**config.mk**
```make
export PLATFORM = ihp-sg13g2
export DESIGN_NAME = stream_write_sequencer_flat
export DESIGN_NICKNAME = d
export VERILOG_FILES = /design/src/rtl/stream_write_sequencer_if.sv /design/src/rtl/stream_write_sequencer.sv /design/src/flat_wrapper.sv
export SDC_FILE = /design/constraint.sdc
export NUM_CORES = 1
export LEC_CHECK = 0
export BUFFER_PORTS_ARGS = -buffer_cell sg13g2_buf_2
export CORE_ASPECT_RATIO = 0.7
export CORE_MARGIN = 25
export CORE_UTILIZATION = 50
export CTS_BUF_LIST = sg13g2_buf_4
export DETAILED_ROUTE_END_ITERATION = 7
export PLACE_DENSITY = 0.83
export RECOVER_POWER = 100
export SYNTH_ARGS = -nofsm -noshare
export SYNTH_HDL_FRONTEND = slang
export SYNTH_SLANG_ARGS = --single-unit
```
**constraint.sdc**
```tcl
create_clock -name clk -period 5.7 [get_ports clk]
set_clock_uncertainty 0.05 [all_clocks]
set_input_delay 1.14 -clock clk [delete_from_list [all_inputs] [get_ports clk]]
set_output_delay 1.14 -clock clk [all_outputs]
set_load 0.02 [all_outputs]
```
**src/rtl/stream_write_sequencer_if.sv**
```systemverilog
// Node-packet handshake and distribution-memory write bundle shared by the
// streaming address unit, the write sequencer and the destination memory.
interface stream_write_sequencer_if #(
    parameter int ADDRESS_WIDTH = 9,
    parameter int DATA_WIDTH    = 16
);
    logic                       in_valid;
    logic                       in_ready;
    logic [9*ADDRESS_WIDTH-1:0] in_addresses;
    logic [9*DATA_WIDTH-1:0]    in_f;
    logic                       mem_busy;
    logic                       mem_we;
    logic [3:0]                 mem_dir;
    logic [ADDRESS_WIDTH-2:0]   mem_addr;
    logic [DATA_WIDTH-1:0]      mem_wdata;
    logic                       node_done;
    logic                       frame_done;
    logic [ADDRESS_WIDTH-2:0]   node_count;

    // Upstream packet source plus memory backpressure.
    modport master (
        output in_valid, in_addresses, in_f, mem_busy,
        input  in_ready, mem_we, mem_dir, mem_addr, mem_wdata,
               node_done, frame_done, node_count
    );

    // Write sequencer.
    modport slave (
        input  in_valid, in_addresses, in_f, mem_busy,
        output in_ready, mem_we, mem_dir, mem_addr, mem_wdata,
               node_done, frame_done, node_count
    );
endinterface

```
**src/rtl/stream_write_sequencer.sv**
```systemverilog
// Latches one node packet (9 streaming addresses + 9 distributions) and
// writes it to the destination memory one direction per cycle, skipping
// out-of-grid targets and stalling on memory backpressure.
module stream_write_sequencer #(
    parameter int GRID_DIM      = 16*16,
    parameter int ADDRESS_WIDTH = $clog2(GRID_DIM)+1,
    parameter int DATA_WIDTH    = 16
) (
    input logic                     clk,
    input logic                     reset,
    stream_write_sequencer_if.slave bus
);
    localparam int AW = ADDRESS_WIDTH;
    localparam int DW = DATA_WIDTH;
    localparam logic [AW-2:0] LAST_NODE = (AW-1)'(GRID_DIM-1);

    typedef enum logic {IDLE, WRITE} state_t;

    state_t          state_q, state_d;
    logic [3:0]      dir_q, dir_d;
    logic [9*AW-1:0] addr_q, addr_d;
    logic [9*DW-1:0] f_q, f_d;
    logic [AW-2:0]   count_q, count_d;
    logic            node_done_q, node_done_d;
    logic            frame_done_q, frame_done_d;

    logic [AW-1:0]   entry_addr;
    logic [DW-1:0]   entry_data;
    logic            entry_invalid;
    logic            advance;
    logic            last_dir;
    logic            ready;
    logic            take;

    // Select the latched slice for the current direction (dir0 is the MSB slice).
    always_comb begin
        // NOTE: every always_comb output gets a default first so no path infers a latch.
        entry_addr = '0;
        entry_data = '0;
        for (int i = 0; i < 9; i++) begin
            if (dir_q == 4'(i)) begin
                entry_addr = addr_q[(8-i)*AW +: AW];
                entry_data = f_q[(8-i)*DW +: DW];
            end
        end
    end

    // Next-state, handshake and counter logic.
    always_comb begin
        entry_invalid = entry_addr[AW-1];
        advance       = (state_q == WRITE) && (entry_invalid || !bus.mem_busy);
        last_dir      = advance && (dir_q == 4'd8);
        ready         = (state_q == IDLE) || last_dir;
        take          = bus.in_valid && ready;

        state_d      = state_q;
        dir_d        = dir_q;
        addr_d       = addr_q;
        f_d          = f_q;
        count_d      = count_q;
        node_done_d  = 1'b0;
        frame_done_d = 1'b0;

        if (take) begin
            addr_d  = bus.in_addresses;
            f_d     = bus.in_f;
            dir_d   = 4'd0;
            state_d = WRITE;
        end

        case (state_q)
            IDLE: ;
            WRITE: begin
                if (last_dir) begin
                    node_done_d = 1'b1;
                    if (count_q == LAST_NODE) begin
                        count_d      = '0;
                        frame_done_d = 1'b1;
                    end else begin
                        count_d = count_q + 1'b1;
                    end
                    if (!take) begin
                        state_d = IDLE;
                    end
                end else if (advance) begin
                    dir_d = dir_q + 4'd1;
                end
            end
            default: state_d = IDLE;
        endcase
    end

    // State, packet latches and counters; reset discards any packet in flight.
    always_ff @(posedge clk or posedge reset) begin
        if (reset) begin
            state_q      <= IDLE;
            dir_q        <= '0;
            // NOTE: the packet latches are cleared too, so mem_* outputs are defined from reset onward.
            addr_q       <= '0;
            f_q          <= '0;
            count_q      <= '0;
            node_done_q  <= 1'b0;
            frame_done_q <= 1'b0;
        end else begin
            // NOTE: sequential state uses non-blocking assignments only, so all registers update together.
            state_q      <= state_d;
            dir_q        <= dir_d;
            addr_q       <= addr_d;
            f_q          <= f_d;
            count_q      <= count_d;
            node_done_q  <= node_done_d;
            frame_done_q <= frame_done_d;
        end
    end

    assign bus.in_ready   = ready;
    assign bus.mem_we     = (state_q == WRITE) && !entry_invalid && !bus.mem_busy;
    assign bus.mem_dir    = (state_q == WRITE) ? dir_q : 4'd0;
    assign bus.mem_addr   = (state_q == WRITE) ? entry_addr[AW-2:0] : '0;
    assign bus.mem_wdata  = (state_q == WRITE) ? entry_data : '0;
    assign bus.node_done  = node_done_q;
    assign bus.frame_done = frame_done_q;
    assign bus.node_count = count_q;
endmodule
```
**src/flat_wrapper.sv**
```systemverilog
// flat-port wrapper written by rule: the top's interface ports become plain ports
module stream_write_sequencer_flat 
#(
    parameter int GRID_DIM      = 16*16,
    parameter int ADDRESS_WIDTH = $clog2(GRID_DIM)+1,
    parameter int DATA_WIDTH    = 16
)
  (clk, reset, bus_in_valid, bus_in_addresses, bus_in_f, bus_mem_busy, bus_in_ready, bus_mem_we, bus_mem_dir, bus_mem_addr, bus_mem_wdata, bus_node_done, bus_frame_done, bus_node_count);
  stream_write_sequencer_if #(.ADDRESS_WIDTH(ADDRESS_WIDTH), .DATA_WIDTH(DATA_WIDTH)) bus_i ();
  input logic clk;
  input logic reset;
  input wire logic [$bits(bus_i.in_valid)-1:0] bus_in_valid;
  input wire logic [$bits(bus_i.in_addresses)-1:0] bus_in_addresses;
  input wire logic [$bits(bus_i.in_f)-1:0] bus_in_f;
  input wire logic [$bits(bus_i.mem_busy)-1:0] bus_mem_busy;
  output wire logic [$bits(bus_i.in_ready)-1:0] bus_in_ready;
  output wire logic [$bits(bus_i.mem_we)-1:0] bus_mem_we;
  output wire logic [$bits(bus_i.mem_dir)-1:0] bus_mem_dir;
  output wire logic [$bits(bus_i.mem_addr)-1:0] bus_mem_addr;
  output wire logic [$bits(bus_i.mem_wdata)-1:0] bus_mem_wdata;
  output wire logic [$bits(bus_i.node_done)-1:0] bus_node_done;
  output wire logic [$bits(bus_i.frame_done)-1:0] bus_frame_done;
  output wire logic [$bits(bus_i.node_count)-1:0] bus_node_count;
  assign bus_i.in_valid = bus_in_valid;
  assign bus_i.in_addresses = bus_in_addresses;
  assign bus_i.in_f = bus_in_f;
  assign bus_i.mem_busy = bus_mem_busy;
  assign bus_in_ready = bus_i.in_ready;
  assign bus_mem_we = bus_i.mem_we;
  assign bus_mem_dir = bus_i.mem_dir;
  assign bus_mem_addr = bus_i.mem_addr;
  assign bus_mem_wdata = bus_i.mem_wdata;
  assign bus_node_done = bus_i.node_done;
  assign bus_frame_done = bus_i.frame_done;
  assign bus_node_count = bus_i.node_count;
  stream_write_sequencer #(.GRID_DIM(GRID_DIM), .ADDRESS_WIDTH(ADDRESS_WIDTH), .DATA_WIDTH(DATA_WIDTH)) u_core (.clk(clk), .reset(reset), .bus(bus_i));
endmodule
```
==> impl_metrics.tcl, run 1 <==
set metrics [dict create \
    r2r_end "u_core.f_q[34]" \
    required_ns 4.51 \
    endpoint_kind "output pin" \
    synth_cell_type_count 33 \
    pwr-share-comb 0.497 \
    p_int_w 0.005052 \
    drv_fanout 0 \
    hold_buffers 0 \
    tns_ns 0 \
    track_usage 0.1409 \
    synth_fp_nets 2592 \
    grt_pass1_wl_um 162300 \
    ant_nets 0 \
    period_needed_ns 3.541 \
    yosys.area.top_type_share 0.3431 \
    yosysWarnings 1 \
    drive_gt1_frac 0.1062 \
    leakage_nw 2034 \
    synthTopCellsByArea "dfrbpq_1 34%, and3_1 13%, nand3_1 9.5%" \
    hold_violations 0 \
    clockBufferDepth 3 \
    drc 0 \
    grt_max_degree 9 \
    syn2layout_area_growth_pct 9.999 \
    avgRoutedWirePerCell_um 38.64 \
    fmax_ghz 0.2824 \
    post-route-period-util 0.6213 \
    slew_headroom 0.7543 \
    worstSetupPathType "register to output pin" \
    worst_slack_ns 2.159 \
    nets 3052 \
    sw_frac_of_total 0.4348 \
    dp_cells 2768 \
    power_w 0.008942 \
    die_w_um 362.9 \
    tap_cells 0 \
    first_pass_iters 5 \
    cp.arrival_ns 2.35 \
    grt_overflow_total 0 \
    io-pin-count 269 \
    yosys.area.top_type "dfrbpq_1" \
    totalWireLength_um 110200 \
    whs_ns 0.2454 \
    vias 23170 \
    pwr-share-seq 0.406 \
    crit_path_end "bus_mem_addr[6]" \
    start_util 0.5091 \
    cts_tree "done" \
    rsz0062_at_grt "false" \
    gp_congestion 0.6042 \
    cp_max_fo 8 \
    fillers 3783 \
    dp_slack_ns 2.683 \
    vias_per_cell 8.122 \
    grt_pass1_vias 21190 \
    drt-initial-drc-count 3083 \
    crit_path_start "u_core.dir_q[3]" \
    avgSynthCellArea_um2 14.51 \
    p_switching_w 0.003888 \
    core_area_mm2 0.06733 \
    die_area_mm2 0.09765 \
    reg2reg_depth 13 \
    clock_latency_ns 0.42 \
    clk_pin_slew_ns 0.05 \
    r2r_slack_ns 2.80 \
    fp.dieH_um 269.1 \
    report.final.slew_viol_count 0 \
    cts_resized 0 \
    hold_class "register to register" \
    yosysSeqAreaShare 0.3431 \
    synth_seq_cells 240 \
    clkSinkCount 240 \
    cts_setup_buffers 0 \
    h-tree-depth 3 \
    cp-start-kind "register" \
    dr_wl_metal3_um 48550 \
    io_buffers 268 \
    antenna_cells 0 \
    antenna_found_initial 0 \
    syn_area_mm2 0.03428 \
    metal2_length_um 46590 \
    syn_inst 2363 \
    mostFrequentLayoutCells "509 x buf_1, 357 x nand3_1, 348 x and3_1" \
    cap_violations 0 \
    r2r_start "u_core.dir_q[2]" \
    wl_metal4_um 13570 \
    cts_made_buffers 53 \
    powerDensity_mw_per_mm2 237.2 \
    mostFrequentLayoutCell "buf_1" \
    status "completed" \
    rows 57 \
    clkPwrFrac 0.097 \
    root_buffer "buf_4" \
    instances_no_fill 2853 \
    dp_hpwl_um 90090 \
    worstMarginPinSlew_ns 0.6161 \
    vdd_ir_drop_max_uv 6047 \
    setup_violations 0 \
]
metal layers:
metal | global-route usage | vias up | share of wire
Metal1 | - | 10260 | -
Metal2 | 0.3294 | 10630 | 0.42
Metal3 | 0.2227 | 2159 | 0.44
Metal4 | 0.02085 | 123 | 0.12
Metal5 | 0.002918 | - | 0.014
worst max-delay path, cell delays in order, from the launching register on:
cell and delay (ns):
dfrbpq_1 0.29, inv_1 0.19, nor3_1 0.27, buf_1 0.23, buf_1 0.20, buf_1 0.18, buf_1 0.20, nand2_1 0.10
a21oi_1 0.11, buf_1 0.16
registers in the layout (all words and copies together) (netlist names):
register               flops
u_core.dir_q               4
u_core.state_q             1
u_core.bus.frame_done      1
u_core.addr_q             81
u_core.bus.node_count      8
u_core.bus.node_done       1
u_core.f_q               144
kinds of logic after synthesis:
family | count (synthesis) | synth area share
AO/OA/AOI/OAI | 565 | 0.1795
flip-flops | 240 | 0.3431
XOR/XNOR | 8 | 0.003389
AND/OR/NAND/NOR | 1189 | 0.3647
multiplexers | 20 | 0.01059
buffers and inverters | 341 | 0.09864
synth_stat cells:
cell type    n
nor2b_1      5
nor3_2       2
nand2_1     33
buf_8       20
nand4_1    231
inv_2        1
nand3_1    357
a21oi_1     19
xnor2_1      4
and4_1      12
nand3b_1     2
buf_4       47
nor2_2       1
nand2b_1     4
a21o_1       3
buf_1      166
dfrbpq_1   240
nor2b_2      3
buf_16       2
nor4_1       2
mux2_1      20
buf_2       97
xor2_1       4
nor4_2       1
nor2_1      14
o21ai_1    233
nor3_1       5
and3_1     348
and2_1     152
or2_1       17
a221oi_1   127
a22oi_1    183
inv_1        8
stage by stage:
| stage | utilization | area, um^2 |
|---|---|---|
| floorplan | - | 34280 |
| global placement | 0.5464 | 36790 |
| detailed placement | 0.5464 | 36790 |
| CTS | 0.5615 | 37800 |
| global route | 0.5600 | 37700 |
| finish | 0.5600 | 37700 |
worst min-delay path by stage:
stage,from,to,slack (ns),cells after the start
floorplan,u_core.bus.node_count[4],u_core.bus.node_count[4],0.27,1
global placement,u_core.bus.node_count[4],u_core.bus.node_count[4],0.23,1
global route,u_core.bus.node_count[4],u_core.bus.node_count[4],0.27,1
detailed placement,u_core.bus.node_count[4],u_core.bus.node_count[4],0.23,1
finish,u_core.bus.node_count[4],u_core.bus.node_count[4],0.25,1
CTS,u_core.bus.node_count[4],u_core.bus.node_count[4],0.24,1
final cells by class:
cell class	count	area (um^2)	area share
multi-input cells	1782	19110	0.5069
clock buffers	57	827.4	0.02194
clock inverters	28	192.3	0.005101
flip-flops and latches	240	11760	0.3118
inverters	9	50.80	0.001347
repair buffers	737	5763	0.1528
power groups by stage:
stage	logic, W	clock network, W	registers, W
after floorplan	0.00341	0	0.00332
after global placement	0.00417	0	0.00359
after detailed placement	0.00435	0	0.00362
after CTS	0.00437	0.000848	0.00360
after global routing	0.00477	0.000924	0.00367
final	0.00444	0.000865	0.00363
No activity file was read; power rests on OpenSTA's default activity.
==> run 2, diff against run 1 <==
--- a/config.mk
+++ b/config.mk
@@ -11,7 +11,7 @@
 export CORE_UTILIZATION = 50
 export CTS_BUF_LIST = sg13g2_buf_4
 export DETAILED_ROUTE_END_ITERATION = 7
-export PLACE_DENSITY = 0.83
+export PLACE_DENSITY = 0.8
 export RECOVER_POWER = 100
 export SYNTH_ARGS = -nofsm -noshare
 export SYNTH_HDL_FRONTEND = slang
==> constraint.sdc (replaced) <==
create_clock -name clk -period 3.61 [get_ports clk]
set_clock_uncertainty 0.05 [all_clocks]
set_input_delay 0.722 -clock clk [delete_from_list [all_inputs] [get_ports clk]]
set_output_delay 0.722 -clock clk [all_outputs]
set_load 0.02 [all_outputs]
==> run 2 against run 1 <==
- combinational power increased by 59%
- final area rose by 0.39%
- global-route usage down 0.092 points
- hold slack better by 0.0053 ns
- worst setup slack worse by 1.8 ns
- highest routed layer unchanged
==> impl_metrics.tcl, run 2 (synthesized netlist as in run 1, its figures left out) <==
set metrics [dict create \
    rows 57 \
    setup_violations 0 \
    gp_congestion 0.6391 \
    grt_overflow_total 0 \
    vias_per_cell 7.988 \
    vdd_ir_drop_max_uv 12540 \
    tap_cells 0 \
    dp_hpwl_um 89730 \
    fin_util 0.5622 \
    core_area_mm2 0.06733 \
    drv_fanout 0 \
    h-tree-depth 3 \
    leakage_nw 2030 \
    cts_tree "done" \
    cts_setup_buffers 0 \
    slew_headroom 0.7421 \
    ant_nets 0 \
    antenna_found_initial 0 \
    postPlaceCellArea_mm2 0.03693 \
    worst_slack_ns 0.4066 \
    dp_slack_ns 0.9929 \
    io-pin-count 269 \
    endpoint_kind "output pin" \
    cap_violations 0 \
    fmax_ghz 0.3122 \
    rsz0062_at_grt "false" \
    io_buffers 268 \
    r2r_slack_ns 0.85 \
    die_w_um 362.9 \
    cts_made_buffers 52 \
    hold_violations 0 \
    reg2reg_depth 13 \
    clk_pin_slew_ns 0.05 \
    drive_gt1_frac 0.1057 \
    mostFrequentLayoutCell "buf_1" \
    antenna_cells 0 \
    post-route-period-util 0.8874 \
    cts_resized 0 \
    syn2layout_area_growth_pct 10.42 \
    clockBufferDepth 3 \
    avgRoutedWirePerCell_um 38.16 \
    metal2_length_um 46780 \
    period_needed_ns 3.203 \
    cp.arrival_ns 2.43 \
    status "completed" \
    hold_class "register to register" \
    track_usage 0.1399 \
    clkSinkCount 240 \
    clock_latency_ns 0.42 \
    drc 0 \
    largest_reg_flops 144 \
    hold_depth 1 \
    die_area_mm2 0.09765 \
    largest_register "u_core.f_q" \
    vias 22970 \
    start_util 0.5091 \
    root_buffer "buf_4" \
    tns_ns 0 \
    grt_max_degree 9 \
    worstSetupPathType "register to output pin" \
    report.final.slew_viol_count 0 \
    mostFrequentLayoutCells "524 x buf_1, 357 x nand3_1, 348 x and3_1" \
    first_pass_iters 5 \
    dr_wl_metal3_um 49650 \
    grt_pass1_wl_um 161400 \
    cp_max_fo 8 \
    totalWireLength_um 109800 \
    nets 3070 \
    grt_pass1_vias 21520 \
    fp.dieH_um 269.1 \
    hold_buffers 0 \
    postLayoutCellArea_mm2 0.03785 \
    cp-start-kind "register" \
    powerDensity_mw_per_mm2 372.8 \
    worstMarginPinSlew_ns 0.6468 \
    drt-initial-drc-count 2546 \
    wl_metal4_um 12120 \
    required_ns 2.84 \
]
run 2: cell types whose count changed in the layout (fill, tap and decap cells not counted):
cell and delta:
buf_1 +15, inv_1 +6, buf_2 +4, inv_4 -4, inv_2 +2, nor2_1 +1, nor2_2 -1
run 2: stage by stage:
step | hold slack, ns | instances | total power, W
6_report | 0.2507 | 2876 | 0.01411
5_1_grt | 0.2745 | 2876 | 0.01477
4_1_cts | 0.2549 | 2876 | 0.01391
3_5_place_dp | 0.2379 | 2787 | 0.01260
3_3_place_gp | 0.2348 | 2787 | 0.01230
2_1_floorplan | 0.2743 | 2363 | 0.01060
run 2: critical path, cell delays in order, from the launching register on:
cell      delay (ns)
dfrbpq_1        0.21
buf_1           0.18
or2_1           0.16
nor3_1          0.36
buf_1           0.23
buf_1           0.22
buf_1           0.18
nand2_1         0.09
and3_1          0.09
a21oi_1         0.13
buf_1           0.16
run 2: final timing paths:
| check | from | end |
|---|---|---|
| setup / recovery | u_core.dir_q[1] | bus_mem_wdata[0] |
| hold / removal | u_core.bus.node_count[3] | u_core.bus.node_count[3] |
| setup reg to reg | u_core.dir_q[1] | u_core.f_q[40] |
| hold reg to reg | u_core.bus.node_count[3] | u_core.bus.node_count[3] |
| max in group asynchronous | reset | u_core.addr_q[6] |
| min in group asynchronous | reset | u_core.dir_q[3] |
run 2: cell type report:
type	count	area [um^2]
fillers	3742	29480
multi-input cells	1782	19110
flip-flops and latches	240	11760
repair buffers	756	5908
clock buffers	57	827.4
clock inverters	32	196.0
inverters	9	50.80
run 2: layer usage:
layer / up-vias / global-route usage / part of all wire
Metal5: - / 0.002292 / 0.011
Metal4: 106 / 0.01796 / 0.11
Metal3: 1867 / 0.2278 / 0.45
Metal2: 10710 / 0.3225 / 0.43
Metal1: 10290 / - / -
run 2: report_power, final:
group	switching, W	total (W)	internal [W]
Combinational	0.00442	0.00704	0.00262
Clock	0.000735	0.00135	0.000613
Sequential	0.000957	0.00572	0.00476
Total	0.00611	0.0141	0.00800
==> run 3, diff against run 2 <==
--- a/config.mk
+++ b/config.mk
@@ -6,11 +6,12 @@
 export NUM_CORES = 1
 export LEC_CHECK = 0
 export BUFFER_PORTS_ARGS = -buffer_cell sg13g2_buf_2
-export CORE_ASPECT_RATIO = 0.7
+export CORE_ASPECT_RATIO = 1.1
 export CORE_MARGIN = 25
 export CORE_UTILIZATION = 50
 export CTS_BUF_LIST = sg13g2_buf_4
 export DETAILED_ROUTE_END_ITERATION = 7
+export GPL_TIMING_DRIVEN = 0
 export PLACE_DENSITY = 0.8
 export RECOVER_POWER = 100
 export SYNTH_ARGS = -nofsm -noshare
==> run 3 against run 2 <==
- register-to-register slack gained 0.08 ns
- flip-flop and latch count is the same
- sequential power is essentially flat
- critical path type unchanged
==> impl_metrics.tcl, run 3 (synthesized netlist as in run 1, its figures left out) <==
set metrics [dict create \
    die_w_um 299.6 \
    io_buffers 267 \
    clkSinkCount 240 \
    root_buffer "buf_4" \
    cts_setup_buffers 0 \
    h-tree-depth 3 \
    status "completed" \
    drc 0 \
    hold_class "register to register" \
    r2r_start "u_core.dir_q[3]" \
    clk_pin_slew_ns 0.05 \
    largest_register "u_core.f_q" \
    leakage_nw 1953 \
    worstSetupPathType "register to output pin" \
    period_needed_ns 3.494 \
    ant_nets 0 \
    pwr-share-comb 0.537 \
    mostFrequentLayoutCell "buf_1" \
    grt_pass1_wl_um 181700 \
    drt-initial-drc-count 3256 \
    cap_violations 0 \
    hold_depth 1 \
    start_util 0.5055 \
    setup_violations 0 \
    powerDensity_mw_per_mm2 384.1 \
    first_pass_iters 6 \
    sw_frac_of_total 0.4418 \
    post-route-period-util 0.9678 \
    drv_fanout 0 \
    vdd_ir_drop_max_uv 9948 \
    min_from "u_core.bus.node_count[7]" \
    cts_resized 0 \
    hold_buffers 0 \
    die_area_mm2 0.09726 \
    postLayoutCellArea_mm2 0.03983 \
    tap_cells 0 \
    hold_violations 0 \
    mostFrequentLayoutCells "600 x buf_1, 357 x nand3_1, 348 x and3_1" \
    antenna_cells 0 \
    seq_area_mm2 0.01176 \
    fillers 3749 \
    core_area_mm2 0.06780 \
    rsz0062_at_grt "false" \
    slew_headroom 0.8503 \
    pwr-share-seq 0.372 \
    track_usage 0.1636 \
    syn2layout_area_growth_pct 16.19 \
    r2r_slack_ns 0.93 \
    p_int_w 0.008536 \
    cp-start-kind "register" \
    drive_gt1_frac 0.1373 \
    vias 24650 \
    clkPwrFrac 0.091 \
    holdPathEnd "u_core.bus.node_count[7]" \
    grt_max_degree 9 \
    fmax_ghz 0.2862 \
    required_ns 2.84 \
    grt_pass1_vias 23080 \
    vias_per_cell 8.057 \
    multi_input_area_mm2 0.01912 \
    largest_reg_flops 144 \
    dp_cells 2974 \
    reg2reg_depth 14 \
    endpoint_kind "output pin" \
    clockBufferDepth 3 \
    instances_no_fill 3059 \
    postPlaceCellArea_mm2 0.03920 \
    cts_made_buffers 53 \
    fp.dieH_um 324.6 \
    p_switching_w 0.006758 \
    cp_max_fo 8 \
    avgRoutedWirePerCell_um 41.32 \
    totalWireLength_um 126400 \
    worstMarginPinSlew_ns 0.3754 \
    clock_latency_ns 0.42 \
    antenna_found_initial 0 \
    dp_hpwl_um 103500 \
    report.final.slew_viol_count 0 \
    gp_congestion 0.5857 \
    grt_overflow_total 0 \
    cts_tree "done" \
    power_w 0.01530 \
    io-pin-count 269 \
    cp.arrival_ns 2.72 \
    r2r_end "u_core.f_q[115]" \
    rows 72 \
    nets 3258 \
]
-- run 3: worst max-delay path by stage --
| stage | to | depth (start not counted) | start | slack [ns] |
|---|---|---|---|---|
| after floorplan | u_core.addr_q[0] | 1 | reset | 0.57 |
| after global placement | u_core.addr_q[14] | 2 | reset | -0.49 |
| after detailed placement | bus_in_ready | 9 | bus_mem_busy | 0.62 |
| after CTS | bus_in_ready | 13 | u_core.dir_q[2] | 0.25 |
| after global routing | bus_mem_wdata[10] | 14 | u_core.dir_q[3] | 0.06 |
| final | bus_mem_wdata[10] | 14 | u_core.dir_q[3] | 0.12 |
-- run 3: power by group through the flow --
| stage | clock [W] | combinational (W) | sequential, W |
|---|---|---|---|
| floorplan | 0 | 0.00538 | 0.00522 |
| global placement | 0 | 0.00730 | 0.00571 |
| detailed placement | 0 | 0.00814 | 0.00571 |
| CTS | 0.00135 | 0.00818 | 0.00567 |
| global route | 0.00146 | 0.00865 | 0.00577 |
| finish | 0.00139 | 0.00822 | 0.00569 |
-- run 3: worst max-delay path, cell delays in order, from the launching register on --
cell and delay [ns]:
dfrbpq_1 0.19, buf_1 0.14, inv_1 0.11, buf_4 0.11
buf_1 0.16, nor3_2 0.11, buf_2 0.12, buf_8 0.09
buf_1 0.25, buf_1 0.18, buf_1 0.23, nand2_1 0.15
and3_1 0.12, a21oi_1 0.18, buf_2 0.17
-- run 3: final cells by class --
class / count / share of cell area
inverters: 9 / 0.001276
clock inverters: 28 / 0.004875
plain buffers: 332 / 0.07590
clock buffers: 57 / 0.02077
multi-input cells: 1782 / 0.4801
repair buffers: 611 / 0.1219
flip-flops and latches: 240 / 0.2952
-- run 3: through the flow --
| stage | hold slack [ns] | util | worst slack, ns | TNS [ns] |
|---|---|---|---|---|
| finish | 0.2491 | 0.5874 | 0.1161 | 0 |
| floorplan | 0.2743 | - | 0.5749 | 0 |
| detailed placement | 0.2318 | 0.5781 | 0.6174 | 0 |
| global route | 0.2547 | 0.5874 | 0.06109 | 0 |
| global placement | 0.2314 | 0.5413 | -0.4899 | -90.00 |
| CTS | 0.2504 | 0.5932 | 0.2531 | 0 |
-- run 3: per-layer routing --
layer | GRT usage | routed length [um] | vias up
Metal1 | - | - | 10690
Metal2 | 0.3687 | 49970 | 11390
Metal3 | 0.2393 | 52520 | 2432
Metal4 | 0.05949 | 22420 | 127
Metal5 | 0.004529 | 1467 | -
